## config.mk

```make
export PLATFORM = ihp-sg13g2
export DESIGN_NAME = processing_unit
export DESIGN_NICKNAME = d
export VERILOG_FILES = /design/src/rtl/processing_unit.sv
export SDC_FILE = /design/constraint.sdc
export NUM_CORES = 1
export LEC_CHECK = 0
export BUFFER_PORTS_ARGS = -buffer_cell sg13g2_buf_4
export CORE_MARGIN = 30
export CORE_UTILIZATION = 25
export CTS_CLUSTER_DIAMETER = 50
export DETAILED_ROUTE_END_ITERATION = 8
export GPL_TIMING_DRIVEN = 0
export PLACE_DENSITY = 0.45
export SETUP_SLACK_MARGIN = 0.02
export SLEW_MARGIN = 5
export SYNTH_ARGS = -nofsm -noshare
export SYNTH_HDL_FRONTEND = slang
export SYNTH_SLANG_ARGS = --single-unit
export TNS_END_PERCENT = 50
```

## constraint.sdc

```tcl
create_clock -name clk -period 3.9 [get_ports clk]
set_input_delay 0.78 -clock clk [delete_from_list [all_inputs] [get_ports clk]]
set_output_delay 0.78 -clock clk [all_outputs]
set_load 0.03 [all_outputs]
```

## src/rtl/processing_unit.sv

```systemverilog
// 8-bit processing unit: registered single-cycle ALU plus an optional 8-step restoring divider.
// Divider present only when PU_DIVIDER_EN is defined. Divider states: IDLE | waiting for an op, BUSY | one quotient bit per clock.
module processing_unit (
   input  logic        clk,
   input  logic        rstn,
   input  logic [7:0]  acc_data,
   input  logic [7:0]  rd_data,
   input  logic [7:0]  alu_opcode,
   input  logic        division_wakeup,
   output logic [15:0] res_out,
   output logic        z,
   output logic        ci_alu,
   output logic        done
);

   localparam logic [7:0] OP_ADD = 8'h05;
   localparam logic [7:0] OP_SUB = 8'h06;
   localparam logic [7:0] OP_MUL = 8'h07;
   localparam logic [7:0] OP_NOT = 8'h09;
   localparam logic [7:0] OP_OR  = 8'h0A;
   localparam logic [7:0] OP_XOR = 8'h0B;
   localparam logic [7:0] OP_AND = 8'h0C;
   localparam logic [7:0] OP_SHL = 8'h15;
   localparam logic [7:0] OP_SHR = 8'h16;

   logic        alu_we;
   logic [15:0] alu_res;
   logic        alu_c;

   logic        wr_en;
   logic [15:0] wr_res;
   logic        wr_c;
   logic        done_d;

   always_comb begin
      alu_we  = 1'b1;
      alu_res = '0;
      alu_c   = 1'b0;
      case (alu_opcode)
         OP_ADD: begin
            alu_res = {7'b0, {1'b0, acc_data} + {1'b0, rd_data}};
            alu_c   = alu_res[8];
         end
         OP_SUB: begin
            alu_res = {8'h00, acc_data - rd_data};
            alu_c   = (acc_data < rd_data);
         end
         OP_MUL: begin
            alu_res = 16'(acc_data) * 16'(rd_data);
            alu_c   = |alu_res[15:8];
         end
         OP_NOT: alu_res = {8'h00, ~acc_data};
         OP_OR:  alu_res = {8'h00, acc_data | rd_data};
         OP_XOR: alu_res = {8'h00, acc_data ^ rd_data};
         OP_AND: alu_res = {8'h00, acc_data & rd_data};
         OP_SHL: begin
            alu_res = {8'h00, acc_data[6:0], 1'b0};
            alu_c   = acc_data[7];
         end
         OP_SHR: begin
            alu_res = {8'h00, 1'b0, acc_data[7:1]};
            alu_c   = acc_data[0];
         end
         default: alu_we = 1'b0;
      endcase
   end

`ifdef PU_DIVIDER_EN
   localparam logic [7:0] OP_DIV = 8'h08;

   typedef enum logic {IDLE, BUSY} div_state_t;
   div_state_t state_q, state_d;

   logic [7:0] dvd_q, dvs_q, rem_q;
   logic [3:0] cnt_q;
   logic       dz_q;
   logic [8:0] rem_shl;
   logic       rem_ge;
   logic [7:0] rem_step, quo_step;
   logic       div_start, div_last;

   // A zero divisor needs no special path: every trial subtract succeeds, giving
   // quotient 0xFF and shifting the whole dividend into the remainder.
   always_comb begin
      rem_shl   = {rem_q, dvd_q[7]};
      rem_ge    = (rem_shl >= {1'b0, dvs_q});
      rem_step  = rem_ge ? 8'(rem_shl - {1'b0, dvs_q}) : rem_shl[7:0];
      quo_step  = {dvd_q[6:0], rem_ge};
      div_start = (state_q == IDLE) && (alu_opcode == OP_DIV) && division_wakeup;
      div_last  = (state_q == BUSY) && (cnt_q == 4'd1);
      state_d   = state_q;
      wr_en     = 1'b0;
      wr_res    = alu_res;
      wr_c      = alu_c;
      done_d    = 1'b0;
      case (state_q)
         IDLE: begin
            if (div_start) state_d = BUSY;
            else if (alu_we) wr_en = 1'b1;
         end
         BUSY: begin
            if (div_last) begin
               state_d = IDLE;
               wr_en   = 1'b1;
               wr_res  = {rem_step, quo_step};
               wr_c    = dz_q;
               done_d  = 1'b1;
            end
         end
         default: state_d = IDLE;
      endcase
   end

   always_ff @(posedge clk or negedge rstn) begin
      if (!rstn) begin
         state_q <= IDLE;
         dvd_q   <= '0;
         dvs_q   <= '0;
         rem_q   <= '0;
         cnt_q   <= '0;
         dz_q    <= 1'b0;
      end else begin
         state_q <= state_d;
         if (div_start) begin
            dvd_q <= acc_data;
            dvs_q <= rd_data;
            rem_q <= '0;
            cnt_q <= 4'd8;
            dz_q  <= (rd_data == 8'h00);
         end else if (state_q == BUSY) begin
            dvd_q <= quo_step;
            rem_q <= rem_step;
            cnt_q <= cnt_q - 4'd1;
         end
      end
   end
`else
   logic unused_div_wakeup;
   assign unused_div_wakeup = division_wakeup;

   always_comb begin
      wr_en  = alu_we;
      wr_res = alu_res;
      wr_c   = alu_c;
      done_d = 1'b0;
   end
`endif

   always_ff @(posedge clk or negedge rstn) begin
      if (!rstn) begin
         res_out <= '0;
         z       <= 1'b0;
         ci_alu  <= 1'b0;
         done    <= 1'b0;
      end else begin
         done <= done_d;
         if (wr_en) begin
            res_out <= wr_res;
            z       <= (wr_res == 16'h0000);
            ci_alu  <= wr_c;
         end
      end
   end

endmodule

```

## ihp-sg13g2_excerpts/config.mk

```make
# Some lines of ihp-sg13g2/config.mk
# The design's config.mk overrides what is set with ?=.
export DONT_USE_CELLS += \
sg13g2_lgcp_1 \
sg13g2_sighold \
sg13g2_slgcp_1 \
sg13g2_dfrbp_2
export IO_PLACER_V ?= Metal2
export IO_PLACER_H ?= Metal3
export CORE_MARGIN ?= 17.5
export PLACE_DENSITY ?= 0.65
export MIN_ROUTING_LAYER    ?= Metal2
export MAX_ROUTING_LAYER    ?= Metal5
```

## ihp-sg13g2_excerpts/tech.lef

```lef
# Some lines of ihp-sg13g2/lef/sg13g2_tech.lef
LAYER Metal2
  TYPE ROUTING ;
  DIRECTION VERTICAL ;
  PITCH 0.48 ;
  WIDTH 0.20 ;
END Metal2
LAYER Metal3
  TYPE ROUTING ;
  DIRECTION HORIZONTAL ;
  PITCH 0.42 ;
  WIDTH 0.20 ;
END Metal3
LAYER Metal4
  TYPE ROUTING ;
  DIRECTION VERTICAL ;
  PITCH 0.48 ;
  WIDTH 0.20 ;
END Metal4
LAYER Metal5
  TYPE ROUTING ;
  DIRECTION HORIZONTAL ;
  PITCH 0.42 ;
  WIDTH 0.20 ;
END Metal5
# Some lines of ihp-sg13g2/lef/sg13g2_stdcell.lef
SITE CoreSite
  CLASS CORE ;
  SIZE 0.48 BY 3.78 ;
END CoreSite
```

## ihp-sg13g2_excerpts/setRC.tcl

```tcl
# Some lines of ihp-sg13g2/setRC.tcl
# Resistance in kohm and capacitance in pF, per um of wire. Final timing uses extracted values instead.
set_layer_rc -layer Metal2 -resistance 2.53519E-03 -capacitance 1.69121E-04
set_layer_rc -layer Metal3 -resistance 1.54329E-03 -capacitance 1.82832E-04
set_layer_rc -layer Metal4 -resistance 6.31424E-04 -capacitance 1.66454E-04
set_layer_rc -layer Metal5 -resistance 6.84051E-04 -capacitance 8.57431E-05
set_wire_rc -signal -resistance 2.07259E-03 -capacitance 1.73072E-04
set_wire_rc -clock -resistance 2.48603E-03 -capacitance 1.44812E-04
```

## ihp-sg13g2_excerpts/cells.lib

```liberty
/* Parts of the Liberty data used for synthesis and timing (excerpt, values as in the source). It
   holds, for a selection of cell families, the type with the most total area after synthesis of the
   first run. Some cells of the worst setup path after synthesis of the first run are included.
   Delay tables are given for some arcs of that path, cut to the rows and columns near its slews and
   loads. Of an arc's conditions, only those that set its delay on the path are kept. Other cells,
   attributes and tables are omitted. */
/* ihp-sg13g2/lib/sg13g2_stdcell_typ_1p20V_25C.lib */
library (sg13g2_stdcell_typ_1p20V_25C) {
  delay_model : table_lookup;
  capacitive_load_unit (1,pf);
  leakage_power_unit : "1pW";
  time_unit : "1ns";
  voltage_unit : "1V";
  nom_temperature : 25;
  nom_voltage : 1.2;
  operating_conditions (sg13g2_stdcell_typ_1p20V_25C) {
    process : 1;
    temperature : 25;
    voltage : 1.2;
  }
  lu_table_template (TIMING_DELAY_7x7ds1) {
    variable_1 : input_net_transition;
    variable_2 : total_output_net_capacitance;
  }
  cell (sg13g2_a22oi_1) {
    area : 10.8486;
    pin (Y) {
      direction : "output";
      function : "!((A1*A2)+(B1*B2))";
      timing () {
        related_pin : "A2";
        timing_sense : negative_unate;
        timing_type : combinational;
        when : "(A1 * B1)";
        cell_fall (TIMING_DELAY_7x7ds1) {
          index_1 ("0.0966, 0.174");
          index_2 ("0.001, 0.0234");
          values ( \
            "0.0785711, 0.180684", \
            "0.0991092, 0.213344" \
          );
        }
      }
    }
    pin (A1) {
      direction : "input";
      capacitance : 0.00310361;
    }
    pin (A2) {
      direction : "input";
      capacitance : 0.00309569;
    }
    pin (B1) {
      direction : "input";
      capacitance : 0.00303787;
    }
    pin (B2) {
      direction : "input";
      capacitance : 0.00301539;
    }
  }
  cell (sg13g2_and2_1) {
    area : 9.072;
    pin (X) {
      direction : "output";
      function : "(A*B)";
      timing () {
        related_pin : "B";
        timing_sense : positive_unate;
        timing_type : combinational;
        cell_fall (TIMING_DELAY_7x7ds1) {
          index_1 ("0.0186, 0.0966");
          index_2 ("0.001, 0.0234, 0.039");
          values ( \
            "0.0614448, 0.117965, 0.153018", \
            "0.0973659, 0.155017, 0.190214" \
          );
        }
      }
    }
    pin (A) {
      direction : "input";
      capacitance : 0.00254256;
    }
    pin (B) {
      direction : "input";
      capacitance : 0.00253612;
    }
  }
  cell (sg13g2_buf_8) {
    area : 23.5872;
    pin (X) {
      direction : "output";
      function : "A";
      timing () {
        related_pin : "A";
        timing_sense : positive_unate;
        timing_type : combinational;
        cell_rise (TIMING_DELAY_7x7ds1) {
          index_1 ("0.0186, 0.0966");
          index_2 ("0.001, 0.1872, 0.312");
          values ( \
            "0.0558704, 0.128711, 0.172578", \
            "0.0936785, 0.167695, 0.211413" \
          );
        }
      }
    }
    pin (A) {
      direction : "input";
      capacitance : 0.00856578;
    }
  }
  cell (sg13g2_dfrbpq_1) {
    area : 48.9888;
    cell_leakage_power : 510.516;
    pin (Q) {
      direction : "output";
      function : "IQ";
    }
    pin (CLK) {
      direction : "input";
      capacitance : 0.00276968;
    }
    pin (D) {
      direction : "input";
      capacitance : 0.00141962;
    }
    pin (RESET_B) {
      direction : "input";
      capacitance : 0.00508666;
    }
    ff (IQ,IQN) {
      clear : "RESET_B'";
      clocked_on : "CLK";
      next_state : "D";
    }
  }
  cell (sg13g2_mux2_2) {
    area : 19.9584;
    pin (X) {
      direction : "output";
      function : "(!S*A0)+(S*A1)";
      timing () {
        related_pin : "S";
        timing_sense : negative_unate;
        timing_type : combinational;
        when : "(A0 * !A1)";
        cell_fall (TIMING_DELAY_7x7ds1) {
          index_1 ("0.0186, 0.0966, 0.174");
          index_2 ("0.001, 0.0468, 0.078");
          values ( \
            "0.15996, 0.238554, 0.27659", \
            "0.193317, 0.272163, 0.310003", \
            "0.214624, 0.293276, 0.331283" \
          );
        }
      }
    }
    pin (A0) {
      direction : "input";
      capacitance : 0.00277208;
    }
    pin (A1) {
      direction : "input";
      capacitance : 0.00287527;
    }
    pin (S) {
      direction : "input";
      capacitance : 0.00504218;
    }
  }
  cell (sg13g2_nand2_1) {
    area : 7.2576;
    cell_leakage_power : 81.2456;
    pin (Y) {
      direction : "output";
      function : "!(A*B)";
      timing () {
        related_pin : "B";
        timing_sense : negative_unate;
        timing_type : combinational;
        cell_fall (TIMING_DELAY_7x7ds1) {
          index_1 ("0.0186, 0.0966");
          index_2 ("0.001, 0.0234");
          values ( \
            "0.0350609, 0.128175", \
            "0.0596944, 0.16506" \
          );
        }
      }
    }
    pin (A) {
      direction : "input";
      capacitance : 0.00288593;
    }
    pin (B) {
      direction : "input";
      capacitance : 0.00297812;
    }
  }
  cell (sg13g2_o21ai_1) {
    area : 9.072;
    cell_leakage_power : 126.64;
    pin (Y) {
      direction : "output";
      function : "!((A1+A2)*B1)";
      timing () {
        related_pin : "A1";
        timing_sense : negative_unate;
        timing_type : combinational;
        cell_rise (TIMING_DELAY_7x7ds1) {
          index_1 ("0.0186, 0.0966");
          index_2 ("0.001, 0.0234, 0.039");
          values ( \
            "0.0668415, 0.223627, 0.330984", \
            "0.0953483, 0.256032, 0.363672" \
          );
        }
      }
    }
    pin (A1) {
      direction : "input";
      capacitance : 0.00337155;
    }
    pin (A2) {
      direction : "input";
      capacitance : 0.0033406;
    }
    pin (B1) {
      direction : "input";
      capacitance : 0.00320963;
    }
  }
  cell (sg13g2_xnor2_1) {
    area : 14.5152;
    cell_leakage_power : 194.767;
    pin (Y) {
      direction : "output";
      function : "!(A^B)";
    }
    pin (A) {
      direction : "input";
      capacitance : 0.00562179;
    }
    pin (B) {
      direction : "input";
      capacitance : 0.00508831;
    }
  }
  cell (sg13g2_xor2_1) {
    area : 14.5152;
    pin (X) {
      direction : "output";
      function : "(A^B)";
      timing () {
        related_pin : "B";
        timing_sense : positive_unate;
        timing_type : combinational;
        when : "!A";
        cell_rise (TIMING_DELAY_7x7ds1) {
          index_1 ("0.174, 0.3294, 0.6408");
          index_2 ("0.001, 0.0234");
          values ( \
            "0.127468, 0.258204", \
            "0.158904, 0.289961", \
            "0.203132, 0.33678" \
          );
        }
      }
    }
    pin (A) {
      direction : "input";
      capacitance : 0.00574527;
    }
    pin (B) {
      direction : "input";
      capacitance : 0.00513561;
    }
  }
}
```

==> After elaboration in Yosys (flattened, before gate mapping) <==
Index checks and enable logic that the tools add are counted.
{ "totals": {"register_bits": 18, "input_bits": 27, "output_inout_bits": 19} }
{ "classes": {"addsub": 2, "n_mul": 1, "order_cmp": 1, "n_eq_ne": 9, "n_mux": 3, "bitwise": 4, "n_reduce_logical": 3} }
{ "ops": {"columns": ["cell", "n"], "rows": [
  ["$pmux 16 s9", 1],
  ["$eq 8x4->1 const B", 4],
  ["$eq 8x3->1 const B", 3],
  ["$eq 8x5->1 const B", 2],
  ["$logic_not 16->1", 1],
  ["$mul 8x8->16", 1],
  ["$add 8x8->9", 1],
  ["$reduce_or 9->1", 1],
  ["$and 8x8->8", 1],
  ["$lt 8x8->1", 1],
  ["$not 8->8", 1],
  ["$or 8x8->8", 1],
  ["$reduce_or 8->1", 1],
  ["$sub 8x8->8", 1],
  ["$xor 8x8->8", 1],
  ["$pmux 1 s5", 1],
  ["$mux 1", 1]
]} }

==> Longest topological paths before layout <==
Gate-level depths: netlist of the first run.
{ "logic_depth": {"ltp_word": 3, "mapped_depth": 19, "ltp_nobuf": 14} }

==> Least setup slack after synthesis of the first run <==
Ideal clock, no wire load.
{ "synth_path": {"kind": "input to register", "start": "in rd_data[2]", "end": "reg z", "arrival_time_ps": 2877, "t_required_ps": 3783, "path_slack_ps": 906, "path_stages": 16, "path_buffers": 3, "cell_sequence": "buf_4 > buf_8 > nand2_1 > xnor2_1 > xnor2_1 > xor2_1 > mux2_2 > a21o_2 > and2_1 > a221oi_1 > a22oi_1 > buf_4 > o21ai_1 > mux2_1 > nor4_2 > a21o_1"} }
{ "synth_between": {"elab_chain_len": 3, "word_cells_on_any_way": 8, "cone_classes": "2 x add/sub; 1 x mul; 1 x mux; 3 x bitwise; 1 x reduce/logical"} }
{ "synth_lines": {"columns": ["item", "line", "rtl"], "rows": [
  ["start, declared", "7", "input logic [7:0] rd_data,"],
  ["$mul 8x8->16, or another cell as far along", "49", "alu_res = 16'(acc_data) * 16'(rd_data);"],
  ["$pmux 16 s9 *", "39", "case (alu_opcode)"],
  ["$logic_not 16->1 *", "159", "z <= (wr_res == 16'h0000);"],
  ["end signal, assigned", "159", null],
  ["end, declared", "11", "output logic z,"]
]} }
Every way passes the cells marked *; elsewhere a longest branch is shown, timed or not.
A chain may end at the register's enable or synchronous reset.

==> Worst setup path after layout of the first run <==
{ "layout_path": {"start": "in acc_data[3]", "end": "reg z"} }
{ "layout_between": {"elab_chain_len": 3, "word_cells_on_any_way": 9, "cone_classes": "2 x add/sub; 1 x mul; 1 x mux; 4 x bitwise; 1 x reduce/logical"} }
{ "layout_lines": {"columns": ["item", "line", "rtl"], "rows": [
  ["start, declared", "6", "input logic [7:0] acc_data,"],
  ["$mul 8x8->16, or another cell as far along", "49", null],
  ["$pmux 16 s9 *", "39", null],
  ["$logic_not 16->1 *", "159", null]
]} }
Marked as above.

==> Use of the excerpt's cells after synthesis of the first run <==
{ "synth_cells_by_type": {"columns": ["cell", "n", "area_um2"], "rows": [
  ["nand2_1", 122, 885.4],
  ["dfrbpq_1", 18, 881.8],
  ["xnor2_1", 58, 841.9],
  ["o21ai_1", 68, 616.9],
  ["a22oi_1", 39, 423.1],
  ["xor2_1", 29, 420.9],
  ["and2_1", 30, 272.2],
  ["buf_8", 5, 117.9],
  ["mux2_2", 2, 39.9],
  ["types not in the excerpt (29)", 395, 3997.1],
  ["all cells", 766, 8497.2]
]} }

==> Slew, load and delay along the worst setup path after synthesis of the first run <==
Ideal clock, no wire load.
{ "synth_path_start": {"kind": "input to register", "input_arrival_ns": 0.7800} }
{ "synth_arcs": {"columns": ["cell", "pins", "edges", "in_slew_ns", "load_pF", "arc_delay_ns"], "rows": [
  ["buf_4", "A to X", "rise to rise", 0.0000, 0.0244, 0.0799],
  ["buf_8", "A to X", "rise to rise", 0.0407, 0.0329, 0.0791],
  ["nand2_1", "B to Y", "rise to fall", 0.0307, 0.0056, 0.0584],
  ["xnor2_1", "A to Y", "fall to rise", 0.0485, 0.0191, 0.1732],
  ["xnor2_1", "B to Y", "rise to rise", 0.1880, 0.0154, 0.1986],
  ["xor2_1", "B to X", "rise to rise", 0.1753, 0.0132, 0.1987],
  ["mux2_2", "S to X", "rise to fall", 0.1384, 0.0085, 0.2178],
  ["a21o_2", "A2 to X", "fall to fall", 0.0452, 0.0109, 0.1534],
  ["and2_1", "B to X", "fall to fall", 0.0428, 0.0029, 0.0775],
  ["a221oi_1", "B1 to Y", "fall to rise", 0.0237, 0.0062, 0.1442],
  ["a22oi_1", "A2 to Y", "rise to fall", 0.1492, 0.0036, 0.1051],
  ["buf_4", "A to X", "fall to fall", 0.0619, 0.0191, 0.0959],
  ["o21ai_1", "A1 to Y", "fall to rise", 0.0309, 0.0051, 0.1001],
  ["mux2_1", "S to X", "rise to fall", 0.0915, 0.0079, 0.1902],
  ["nor4_2", "D to Y", "fall to rise", 0.0496, 0.0059, 0.1016],
  ["a21o_1", "A1 to X", "rise to rise", 0.1137, 0.0014, 0.1236]
]} }
{ "synth_capture": {"arrival_time_ns": 2.8772, "t_required_ns": 3.7829, "path_slack_ns": 0.9056} }

==> out/results.md, run 1 <==
### Cells and area
* **leading cell type in the layout, fill and taps excluded** sg13g2_nand2_1
* **layout overhead on the synthesized area** 10.99%
* **leading cell types in the layout, fill and taps excluded** 121 x sg13g2_nand2_1, 82 x sg13g2_buf_1, 68 x sg13g2_o21ai_1, 58 x sg13g2_xnor2_1, 54 x sg13g2_nor2_1
* **summed area of non-filler cells in the final layout** 9433 µm²
* **layout cell share with drive strength beyond 1** 9.753%
* **antenna diode count** 0
* **post-layout util** 28.28%
* **Total Nets Final** 878

### Clock network
* **CTS clock-pin slew for the worst setup and hold paths** 0.03 ns
* **clk sink count** 18
* **clock root buffer master** sg13g2_buf_8
* **clock buffers created by TritonCTS** 5
* **H-tree levels** 2
* **source-to-sink clock delay at the later pin of the worst-skew pair** 0.14 ns
* **clock tree from TritonCTS** done
* **maximum root-to-sink buffer count** 2

### Worst setup path
* **launch point of the worst reg-to-reg path** res_out[8]
* **CP cell instances** buf_4 -> buf_4 -> buf_1 -> nand2_1 -> xnor2_1 -> xnor2_1 -> a221oi_1 -> nor4_1 -> nand3_1 -> a21o_1 -> a22oi_1 -> or3_1 -> buf_4 -> a22oi_1 -> buf_4 -> o21ai_1 -> mux2_1 -> nor4_2 -> a21o_1
* **cell with the largest stage delay on the worst path** sg13g2_xnor2_1
* **cell type with the highest occurrence count on the critical path** sg13g2_buf_4
* **R2R Path End** res_out[8]
* **sort of element at the end of the critical path** register
* **biggest fanout along the worst timing path** 8
* **CP startpoint kind** input port
* **critical setup path kind** input port to register
* **worst-case reg-to-reg path depth** 2
* **number of cells on the critical path** 19
* **Top delay family on crit path** compound AO/OA/AOI/OAI gates
* **data required time of the worst path** 3.92 ns
* **Critical Path Start** acc_data[3]
* **arrival time of the worst setup path** 3.57 ns
* **Largest stage delay, worst path** 0.25 ns
* **capture point of the worst path** z
* **number of buffer and inverter stages on the critical path** 5
* **setup slack of the most critical reg-to-reg path** 3.42 ns

### Synthesis
* **part of the Yosys area used for sequential elements** 10.38%
* **post-synthesis register bit count** 18
* **number of warnings issued by yosys** 1
* **count of different cell masters after synthesis** 38
* **mean area per synthesized cell** 11.09 µm²
* **Mapped Nets** 793
* **netlist area before placement** 8499 µm²
* **most used flip-flop cell after synthesis** sg13g2_dfrbpq_1
* **synthesized instance count** 766

### STA
* **ratio of final minimum period to clock period** 91.07%
* **Final TNS setup** 0 ns
* **actual transition at the worst max-transition pin** 0.3607 ns
* **final critical path time including I/O delays and setup** 3.552 ns
* **Final Max Slew Viols** 0
* **normalized max-slew margin** 85.62%
* **slack of the critical path** 0.3483 ns
* **number of max-fanout violations in the final report** 0
* **final number of setup-violating endpoints** 0
* **fmax** 281.6 MHz
* **unrepaired setup endpoints after global routing** no
* **setup skew after layout** 0 ns
* **number of endpoints with negative hold slack in the final report** 0

### Floorplan
* **DIE AREA** 59720 µm²
* **Chip Width** 244.4 µm
* **count of inserted tapcells** 0
* **core footprint** 33360 µm²
* **row count** 48
* **effective utilization at floorplan** 25.48%
* **vertical extent of the die** 244.4 µm
* **Top-Level Pins** 46

### Placed design
* **sum of net half-perimeters after detailed placement** 19300 µm
* **placement-stage worst setup slack** 0.07648 ns
* **gp weighted congestion** 0.5242
* **Area after DPL** 9282 µm²
* **IO Port Bufs** 32

### Routing
* **DRC viols** 0
* **drt pass-1 iters** 4
* **via count** 5392
* **final antenna-violating net count** 0
* **WL/cell** 26.56 µm
* **sum of routed wire length over all layers** 22600 µm
* **mean number of vias per cell** 6.336
* **number of DRC violations after detailed-routing iteration 0** 206

### Power
* **combinational cell fraction of total power** 61.2%
* **Int Pwr** 715.4 µW
* **part of the total power dissipated in the clock network** 12.4%
* **share of power burned in registers** 26.4%
* **switching power total** 469.4 µW
* **highest ir drop seen on vdd** 2.700 mV
* **static leakage power** 1519 nW
* **fraction of power spent switching nets** 39.57%
* **power density cells** 125.8 nW/µm²
* **final total power** 1.186 mW

### Global route
* **antenna violations before repair** 0
* **number of global-route vias before repair** 5590
* **global-route usage over all layers** 4.931%
* **pin count of the biggest net entering global routing** 9
* **first-pass GRT wire length** 34680 µm
* **total gr overflow** 0

### Flow run
* **max capacitance violation total** 0

### Outcome
* **outcome** finished clean

### Worst hold path
* **class of the worst hold path** register to register

==> sequential cells by signal, indices dropped and copies added, names as in the netlist <==
signal	flops
ci_alu	1
z	1
res_out	16
==> metal layers <==
metal	routed length [µm]	part of all wire, %	vias to the layer above	global-route usage (%)
Metal1	-	-	2830	-
Metal2	10190	45	2483	10.61
Metal3	11830	52	79	9.208
Metal4	577	2.6	0	0
Metal5	0	0	-	0
==> how the worst min path moves through the flow <==
stage | start | end | cells past startpoint
floorplan | res_out[10] | res_out[10] | 2
global placement | res_out[10] | res_out[10] | 2
detailed placement | res_out[1] | res_out[1] | 2
CTS | res_out[1] | res_out[1] | 2
global route | res_out[10] | res_out[10] | 2
finish | res_out[10] | res_out[10] | 2
==> logic make-up after synthesis <==
family / Yosys count / share of synthesized area, %
compound gates: 210 / 26.12
xor+xnor: 87 / 14.86
mux: 11 / 2.392
other cells: 1 / 0.08541
flops: 18 / 10.38
buf+inv: 84 / 9.780
simple gates: 355 / 36.39
==> cells in the mapped netlist, types with 11 or more instances <==
cell             count  area (µm²)
sg13g2_a21o_1       39       495.3
sg13g2_a21oi_1      45       408.2
sg13g2_a221oi_1     16       232.2
sg13g2_a22oi_1      39       423.1
sg13g2_and2_1       30       272.2
sg13g2_buf_1        38       275.8
sg13g2_buf_2        12       108.9
sg13g2_dfrbpq_1     18       881.8
sg13g2_inv_1        17       92.53
sg13g2_nand2_1     122       885.4
sg13g2_nand2b_1     15       136.1
sg13g2_nand3_1      24       217.7
sg13g2_nand4_1      15       163.3
sg13g2_nor2_1       54       391.9
sg13g2_nor2b_1      11       99.79
sg13g2_nor3_1       20       181.4
sg13g2_o21ai_1      68       616.9
sg13g2_or2_1        21       190.5
sg13g2_or3_1        11       139.7
sg13g2_xnor2_1      58       841.9
sg13g2_xor2_1       29       420.9
==> worst reg2reg max path: cells and delay by family (launching register included) <==
kind / cells / stage delay (ns)
simple gates: 2 / 0.19
flops: 1 / 0.18
==> power groups by stage <==
stage | logic, mW | registers, mW | clock network [mW]
3_5_place_dp | 0.728 | 0.316 | 0
2_1_floorplan | 0.499 | 0.349 | 0
5_1_grt | 0.806 | 0.318 | 0.157
4_1_cts | 0.731 | 0.315 | 0.148
6_report | 0.726 | 0.313 | 0.147
3_3_place_gp | 0.716 | 0.317 | 0
==> metrics by stage <==
stage / std cells / hold slack [ns]
after floorplan: 766 / 0.3579
after global routing: 851 / 0.3041
final: 851 / 0.2856
after detailed placement: 842 / 0.2819
after CTS: 849 / 0.2902
after global placement: 798 / 0.2815
==> timing repair <==
item | in CTS | in global routing
setup buffers | 0 | 2
endpoints found under the setup margin | 0 | 2
resized for setup | 0 | 2
hold buffers | 0 | 0
==> layout make-up <==
| cell class | instances | area, µm² |
|---|---|---|
| timing repair buffer | 78 | 802.0 |
| clock buffer | 5 | 117.9 |
| clock inverter | 2 | 10.89 |
| inverter | 17 | 92.53 |
| fill | 2413 | 23920 |
| multi-input combinational | 663 | 6782 |
| tie | 1 | 7.258 |
| buffer | 67 | 738.5 |
| sequential | 18 | 881.8 |
Note: power is estimated with default switching activity, not from simulation.
==> run 2, diff against run 1 <==
--- a/config.mk
+++ b/config.mk
@@ -6,12 +6,13 @@
 export NUM_CORES = 1
 export LEC_CHECK = 0
 export BUFFER_PORTS_ARGS = -buffer_cell sg13g2_buf_4
-export CORE_MARGIN = 30
+export CORE_MARGIN = 17
 export CORE_UTILIZATION = 25
 export CTS_CLUSTER_DIAMETER = 50
 export DETAILED_ROUTE_END_ITERATION = 8
 export GPL_TIMING_DRIVEN = 0
 export PLACE_DENSITY = 0.45
+export RECOVER_POWER = 50
 export SETUP_SLACK_MARGIN = 0.02
 export SLEW_MARGIN = 5
 export SYNTH_ARGS = -nofsm -noshare
==> out/results.md, run 2 (synthesis gave the netlist of run 1 again) <==
### Placed design
* **dpl cells** 842
* **placement-stage worst setup slack** 0.06167 ns
* **sum of net half-perimeters after detailed placement** 18910 µm
* **Area after DPL** 9282 µm²
* **gp weighted congestion** 0.4950
* **IO Port Bufs** 32

### Floorplan
* **vertical extent of the die** 218.4 µm
* **row count** 48
* **core footprint** 33360 µm²
* **Top-Level Pins** 46
* **DIE AREA** 47690 µm²
* **effective utilization at floorplan** 25.48%
* **count of inserted tapcells** 0
* **Chip Width** 218.4 µm

### STA
* **fmax** 274.5 MHz
* **normalized max-slew margin** 84.92%
* **Final TNS setup** 0 ns
* **setup skew after layout** 0 ns
* **actual transition at the worst max-transition pin** 0.3781 ns
* **number of max-fanout violations in the final report** 0
* **Final Max Slew Viols** 0
* **ratio of final minimum period to clock period** 93.41%
* **final number of setup-violating endpoints** 0
* **unrepaired setup endpoints after global routing** no
* **slack of the critical path** 0.2569 ns
* **number of endpoints with negative hold slack in the final report** 0
* **final critical path time including I/O delays and setup** 3.643 ns
* **worst hold-check slack** 0.2825 ns

### Worst setup path
* **cell with the largest stage delay on the worst path** sg13g2_xnor2_1
* **biggest fanout along the worst timing path** 8
* **launch point of the worst reg-to-reg path** res_out[8]
* **sort of element at the end of the critical path** register
* **setup slack of the most critical reg-to-reg path** 3.43 ns
* **critical setup path kind** input port to register
* **Largest stage delay, worst path** 0.25 ns
* **CP cell instances** buf_4 -> buf_16 -> buf_1 -> nand2_2 -> xnor2_1 -> xnor2_1 -> xnor2_1 -> mux2_1 -> nand4_1 -> xnor2_1 -> a22oi_1 -> or3_1 -> buf_4 -> a22oi_1 -> buf_4 -> o21ai_1 -> mux2_1 -> nor4_2 -> a21o_1
* **Critical Path Start** rd_data[3]
* **capture point of the worst path** z
* **arrival time of the worst setup path** 3.67 ns
* **R2R Path End** res_out[8]
* **CP startpoint kind** input port
* **cell type with the highest occurrence count on the critical path** sg13g2_xnor2_1
* **worst-case reg-to-reg path depth** 2
* **data required time of the worst path** 3.92 ns

### Clock network
* **clock root buffer master** sg13g2_buf_8
* **setup repair bufs after CTS** 0
* **CTS clock-pin slew for the worst setup and hold paths** 0.03 ns
* **H-tree levels** 2
* **clock buffers created by TritonCTS** 5
* **number of buffers inserted for hold repair after clock tree synthesis** 0
* **maximum root-to-sink buffer count** 2
* **clock tree from TritonCTS** done
* **source-to-sink clock delay at the later pin of the worst-skew pair** 0.14 ns
* **clk sink count** 18
* **post-cts repair resize count** 0

### Power
* **power density cells** 125.0 nW/µm²
* **fraction of power spent switching nets** 40.44%
* **highest ir drop seen on vdd** 2.123 mV
* **part of the total power dissipated in the clock network** 12.7%
* **switching power total** 469.2 µW
* **final total power** 1.160 mW
* **combinational cell fraction of total power** 60.4%
* **Int Pwr** 689.6 µW
* **static leakage power** 1531 nW
* **share of power burned in registers** 26.9%

### Cells and area
* **leading cell types in the layout, fill and taps excluded** 122 x sg13g2_nand2_1, 99 x sg13g2_buf_1, 68 x sg13g2_o21ai_1, 58 x sg13g2_xnor2_1, 54 x sg13g2_nor2_1
* **layout overhead on the synthesized area** 9.223%
* **Total Nets Final** 876
* **post-layout util** 27.83%
* **# fillers** 2379
* **number of flip-flops in the largest register** 16
* **leading cell type in the layout, fill and taps excluded** sg13g2_nand2_1
* **antenna diode count** 0
* **Final Instance Count excl. Fillers** 849
* **summed area of non-filler cells in the final layout** 9282 µm²
* **registers with the highest flip-flop counts** res_out: 16 flops, ci_alu: 1 flops, z: 1 flops
* **largest register by flop count** res_out
* **layout cell share with drive strength beyond 1** 7.303%

### Outcome
* **outcome** finished clean

### Routing
* **final antenna-violating net count** 0
* **number of DRC violations after detailed-routing iteration 0** 217
* **DRC viols** 0
* **WL/cell** 25.98 µm
* **via count** 5367
* **drt pass-1 iters** 4
* **mean number of vias per cell** 6.322
* **sum of routed wire length over all layers** 22060 µm

### Global route
* **first-pass GRT wire length** 33850 µm
* **global-route usage over all layers** 5.958%
* **total gr overflow** 0
* **pin count of the biggest net entering global routing** 9
* **number of global-route vias before repair** 5369
* **antenna violations before repair** 0

### Flow run
* **max capacitance violation total** 0

### Worst hold path
* **class of the worst hold path** register to register

run 2: power by group through the flow:
| stage | Combinational [mW] | Clock, mW | Sequential (mW) |
|---|---|---|---|
| 6_report | 0.701 | 0.147 | 0.312 |
| 5_1_grt | 0.774 | 0.155 | 0.315 |
| 3_3_place_gp | 0.715 | 0 | 0.317 |
| 3_5_place_dp | 0.729 | 0 | 0.317 |
| 4_1_cts | 0.732 | 0.148 | 0.315 |
| 2_1_floorplan | 0.499 | 0 | 0.349 |
run 2: metal layers:
| layer | wire length [µm] | track usage [%] | vias to the layer above |
|---|---|---|---|
| Metal2 | 10300 | 13.16 | 2464 |
| Metal3 | 11200 | 10.86 | 76 |
| Metal1 | - | - | 2827 |
| Metal5 | 0 | 0 | - |
| Metal4 | 558 | 0 | 0 |
run 2: worst min path at each step:
stage | startpoint | endpoint | depth (start not counted) | slack, ns
after CTS | res_out[11] | res_out[11] | 2 | 0.29
after global routing | res_out[11] | res_out[11] | 2 | 0.30
after floorplan | res_out[10] | res_out[10] | 2 | 0.36
after detailed placement | res_out[11] | res_out[11] | 2 | 0.28
after global placement | res_out[10] | res_out[10] | 2 | 0.28
final | res_out[11] | res_out[11] | 2 | 0.28
run 2: cell type report:
cell class	count	area [µm²]	share of cell area (%)
buffer	67	738.5	7.955
clock buffer	5	117.9	1.271
clock inverter	2	10.89	0.1173
inverter	17	92.53	0.9969
multi-input combinational	663	6779	73.03
sequential	18	881.8	9.500
tie	1	7.258	0.07819
timing repair buffer	76	655.0	7.056
run 2: worst max-delay path: cells and delay by family:
kind | cells | cell delay, ns
multiplexers | 2 | 0.37
AND/OR/NAND/NOR | 4 | 0.61
AO/OA/AOI/OAI | 4 | 0.56
XOR/XNOR | 4 | 0.79
buffers and inverters | 5 | 0.55
==> run 3, diff against run 2 <==
--- a/config.mk
+++ b/config.mk
@@ -5,6 +5,7 @@
 export SDC_FILE = /design/constraint.sdc
 export NUM_CORES = 1
 export LEC_CHECK = 0
+export ABC_AREA = 1
 export BUFFER_PORTS_ARGS = -buffer_cell sg13g2_buf_4
 export CORE_MARGIN = 17
 export CORE_UTILIZATION = 25
==> out/results.md, run 3 <==
### Worst setup path
* **biggest fanout along the worst timing path** 8
* **CP startpoint kind** input port
* **critical setup path kind** input port to register
* **arrival time of the worst setup path** 3.47 ns
* **data required time of the worst path** 3.92 ns
* **sort of element at the end of the critical path** register

### STA
* **slack of the critical path** 0.4556 ns
* **setup skew after layout** 0 ns
* **fmax** 290.3 MHz
* **unrepaired setup endpoints after global routing** no
* **actual transition at the worst max-transition pin** 0.7791 ns
* **final critical path time including I/O delays and setup** 3.444 ns
* **Final Max Slew Viols** 0
* **final number of setup-violating endpoints** 0
* **number of endpoints with negative hold slack in the final report** 0
* **number of max-fanout violations in the final report** 0
* **Final TNS setup** 0 ns
* **normalized max-slew margin** 68.93%
* **ratio of final minimum period to clock period** 88.32%

### Flow run
* **max capacitance violation total** 0

### Worst hold path
* **class of the worst hold path** register to register

### Placed design
* **placement-stage worst setup slack** 0.1803 ns
* **sum of net half-perimeters after detailed placement** 15520 µm
* **IO Port Bufs** 41
* **gp weighted congestion** 0.4622
* **Area after DPL** 8074 µm²

### Global route
* **antenna violations before repair** 0
* **first-pass GRT wire length** 28360 µm
* **pin count of the biggest net entering global routing** 9
* **global-route usage over all layers** 5.728%
* **total gr overflow** 0
* **number of global-route vias before repair** 4667

### Synthesis
* **post-synthesis register bit count** 18
* **share of the synthesized area in compound gates (AO/OA/AOI/OAI)** 13.53%
* **top-area cell type share of the netlist area** 16.23%
* **synthesized instance count** 730
* **mean area per synthesized cell** 10.05 µm²
* **Mapped Nets** 757
* **part of the Yosys area used for sequential elements** 12.02%
* **number of warnings issued by yosys** 1
* **netlist area before placement** 7334 µm²
* **share of synthesized cell area in and, or, nand and nor gates** 47.31%
* **main combinational cell family by area after synthesis** simple AND/OR/NAND/NOR gates
* **count of different cell masters after synthesis** 32
* **post-synthesis cell type with the largest combined area** sg13g2_nand2_1
* **proportion of synthesized area in mux cells** 0%
* **most repeated cell in the gate-level netlist after synthesis** sg13g2_nand2_1
* **largest cells by area after synthesis** sg13g2_nand2_1 16%, sg13g2_dfrbpq_1 12%, sg13g2_xnor2_1 9.7%
* **Commonest cells post-synth** 164 x sg13g2_nand2_1, 98 x sg13g2_inv_1, 72 x sg13g2_nor2_1
* **most used flip-flop cell after synthesis** sg13g2_dfrbpq_1
* **fraction of synthesized cell area in xor and xnor cells** 15.04%

### Routing
* **sum of routed wire length over all layers** 17780 µm
* **mean number of vias per cell** 5.652
* **DRC viols** 0
* **via count** 4516
* **final antenna-violating net count** 0
* **detailed-routing wirelength on Metal2** 9477 µm
* **WL/cell** 22.25 µm
* **Metal3 WL** 7880 µm
* **routed length on Metal4** 417 µm
* **drt pass-1 iters** 4
* **number of DRC violations after detailed-routing iteration 0** 192

### Clock network
* **H-tree levels** 2
* **source-to-sink clock delay at the later pin of the worst-skew pair** 0.14 ns
* **clock buffers created by TritonCTS** 5
* **CTS clock-pin slew for the worst setup and hold paths** 0.03 ns
* **post-cts repair resize count** 0
* **clock tree from TritonCTS** done
* **maximum root-to-sink buffer count** 2
* **clock root buffer master** sg13g2_buf_8
* **clk sink count** 18

### Floorplan
* **DIE AREA** 42140 µm²
* **vertical extent of the die** 205.3 µm
* **Top-Level Pins** 46
* **core footprint** 28420 µm²
* **Chip Width** 205.3 µm
* **count of inserted tapcells** 0
* **effective utilization at floorplan** 25.80%
* **row count** 44

### Cells and area
* **leading cell types in the layout, fill and taps excluded** 164 x sg13g2_nand2_1, 100 x sg13g2_inv_1, 72 x sg13g2_nor2_1, 58 x sg13g2_nand3_1, 49 x sg13g2_xnor2_1
* **number of flip-flops in the largest register** 16
* **largest register by flop count** res_out
* **registers with the highest flip-flop counts** res_out: 16 flops, ci_alu: 1 flops, z: 1 flops
* **Total Nets Final** 826
* **leading cell type in the layout, fill and taps excluded** sg13g2_nand2_1
* **summed area of non-filler cells in the final layout** 8080 µm²
* **antenna diode count** 0
* **layout cell share with drive strength beyond 1** 12.52%
* **layout overhead on the synthesized area** 10.17%

### Power
* **highest ir drop seen on vdd** 3.087 mV
* **static leakage power** 1290 nW
* **power density cells** 140.1 nW/µm²
* **final total power** 1.132 mW

### Outcome
* **outcome** finished clean

==> run 3: cell types whose count changed in the layout (fill, tap and decap cells not counted), moves of 32 or more <==
| cell | previous run | this run |
|---|---|---|
| sg13g2_nand2_1 | 122 | 164 |
| sg13g2_nand3_1 | 24 | 58 |
| sg13g2_a21o_1 | 39 | 7 |
| sg13g2_o21ai_1 | 68 | 33 |
| sg13g2_inv_1 | 19 | 100 |
| sg13g2_nand2_2 | 4 | 39 |
| sg13g2_buf_1 | 99 | 43 |
==> run 3: what timing repair did <==
item	CTS	global route
setup buffers	0	1
hold buffers	0	0
endpoints found under the setup margin	0	1
==> run 3: per-layer routing <==
layer   up-vias  part of all wire (%)  track usage, %
Metal4        2                   2.3               0
Metal2     2001                    53           13.88
Metal3       63                    44           9.485
Metal1     2450                     -               -
Metal5        -                 0.017               0
==> run 3: cell families after synthesis <==
kind of cell,Yosys count
xor+xnor,76
compound gates,98
flops,18
other cells,1
buf+inv,122
simple gates,415
==> run 3: cell type report <==
| type | count | area (µm²) |
|---|---|---|
| fill | 2062 | 20340 |
| multi-input combinational | 589 | 5565 |
| sequential | 18 | 881.8 |
| timing repair buffer | 62 | 616.9 |
| inverter | 103 | 569.7 |
| buffer | 19 | 310.3 |
| clock buffer | 5 | 117.9 |
| clock inverter | 2 | 10.89 |
| tie | 1 | 7.258 |
==> run 3: through the flow <==
| step | instances | utilization (%) | hold WS (ns) |
|---|---|---|---|
| final | 799 | 28.43 | 0.2875 |
| after global routing | 799 | 28.43 | 0.3055 |
| after CTS | 798 | 28.86 | 0.2975 |
| after detailed placement | 791 | 28.41 | 0.2890 |
| after global placement | 771 | 27.90 | 0.2881 |
| after floorplan | 730 | - | 0.3614 |
==> run 3: worst max-delay path, stage by stage <==
cell	delay, ns
sg13g2_buf_4	0.07
sg13g2_buf_4	0.09
sg13g2_buf_1	0.23
sg13g2_nand2_2	0.13
sg13g2_nor2_2	0.09
sg13g2_xnor2_1	0.12
sg13g2_xnor2_1	0.14
sg13g2_xor2_1	0.19
sg13g2_xnor2_1	0.13
sg13g2_xor2_1	0.10
sg13g2_nor2_1	0.14
sg13g2_a21oi_2	0.11
sg13g2_o21ai_1	0.22
sg13g2_nand2_2	0.10
sg13g2_nand3b_1	0.11
sg13g2_nand3_1	0.12
sg13g2_nor2b_1	0.10
sg13g2_nand2_1	0.07
sg13g2_nor2b_1	0.06
sg13g2_nand2_1	0.07
sg13g2_nor2b_2	0.05
sg13g2_nand2_1	0.05
sg13g2_nor2_1	0.07
sg13g2_nand3_1	0.10
sg13g2_nand2_1	0.04
==> run 3: final timing paths <==
kind,slack (ns),cells past startpoint,startpoint,endpoint
max in group asynchronous,2.46,3,rstn,res_out[1]
worst max-delay path,0.46,25,rd_data[2],z
min in group asynchronous,0.88,1,rstn,z
worst min register to register,0.29,2,res_out[1],res_out[1]
worst min-delay path,0.29,2,res_out[1],res_out[1]
worst max register to register,3.47,2,res_out[10],res_out[10]
==> run 3: report_power, final <==
part | internal (mW) | total (mW) | switching (mW)
Sequential | 0.322 | 0.337 | 0.0154
Clock | 0.0958 | 0.148 | 0.0511
Combinational | 0.254 | 0.647 | 0.393
Total | 0.672 | 1.13 | 0.459
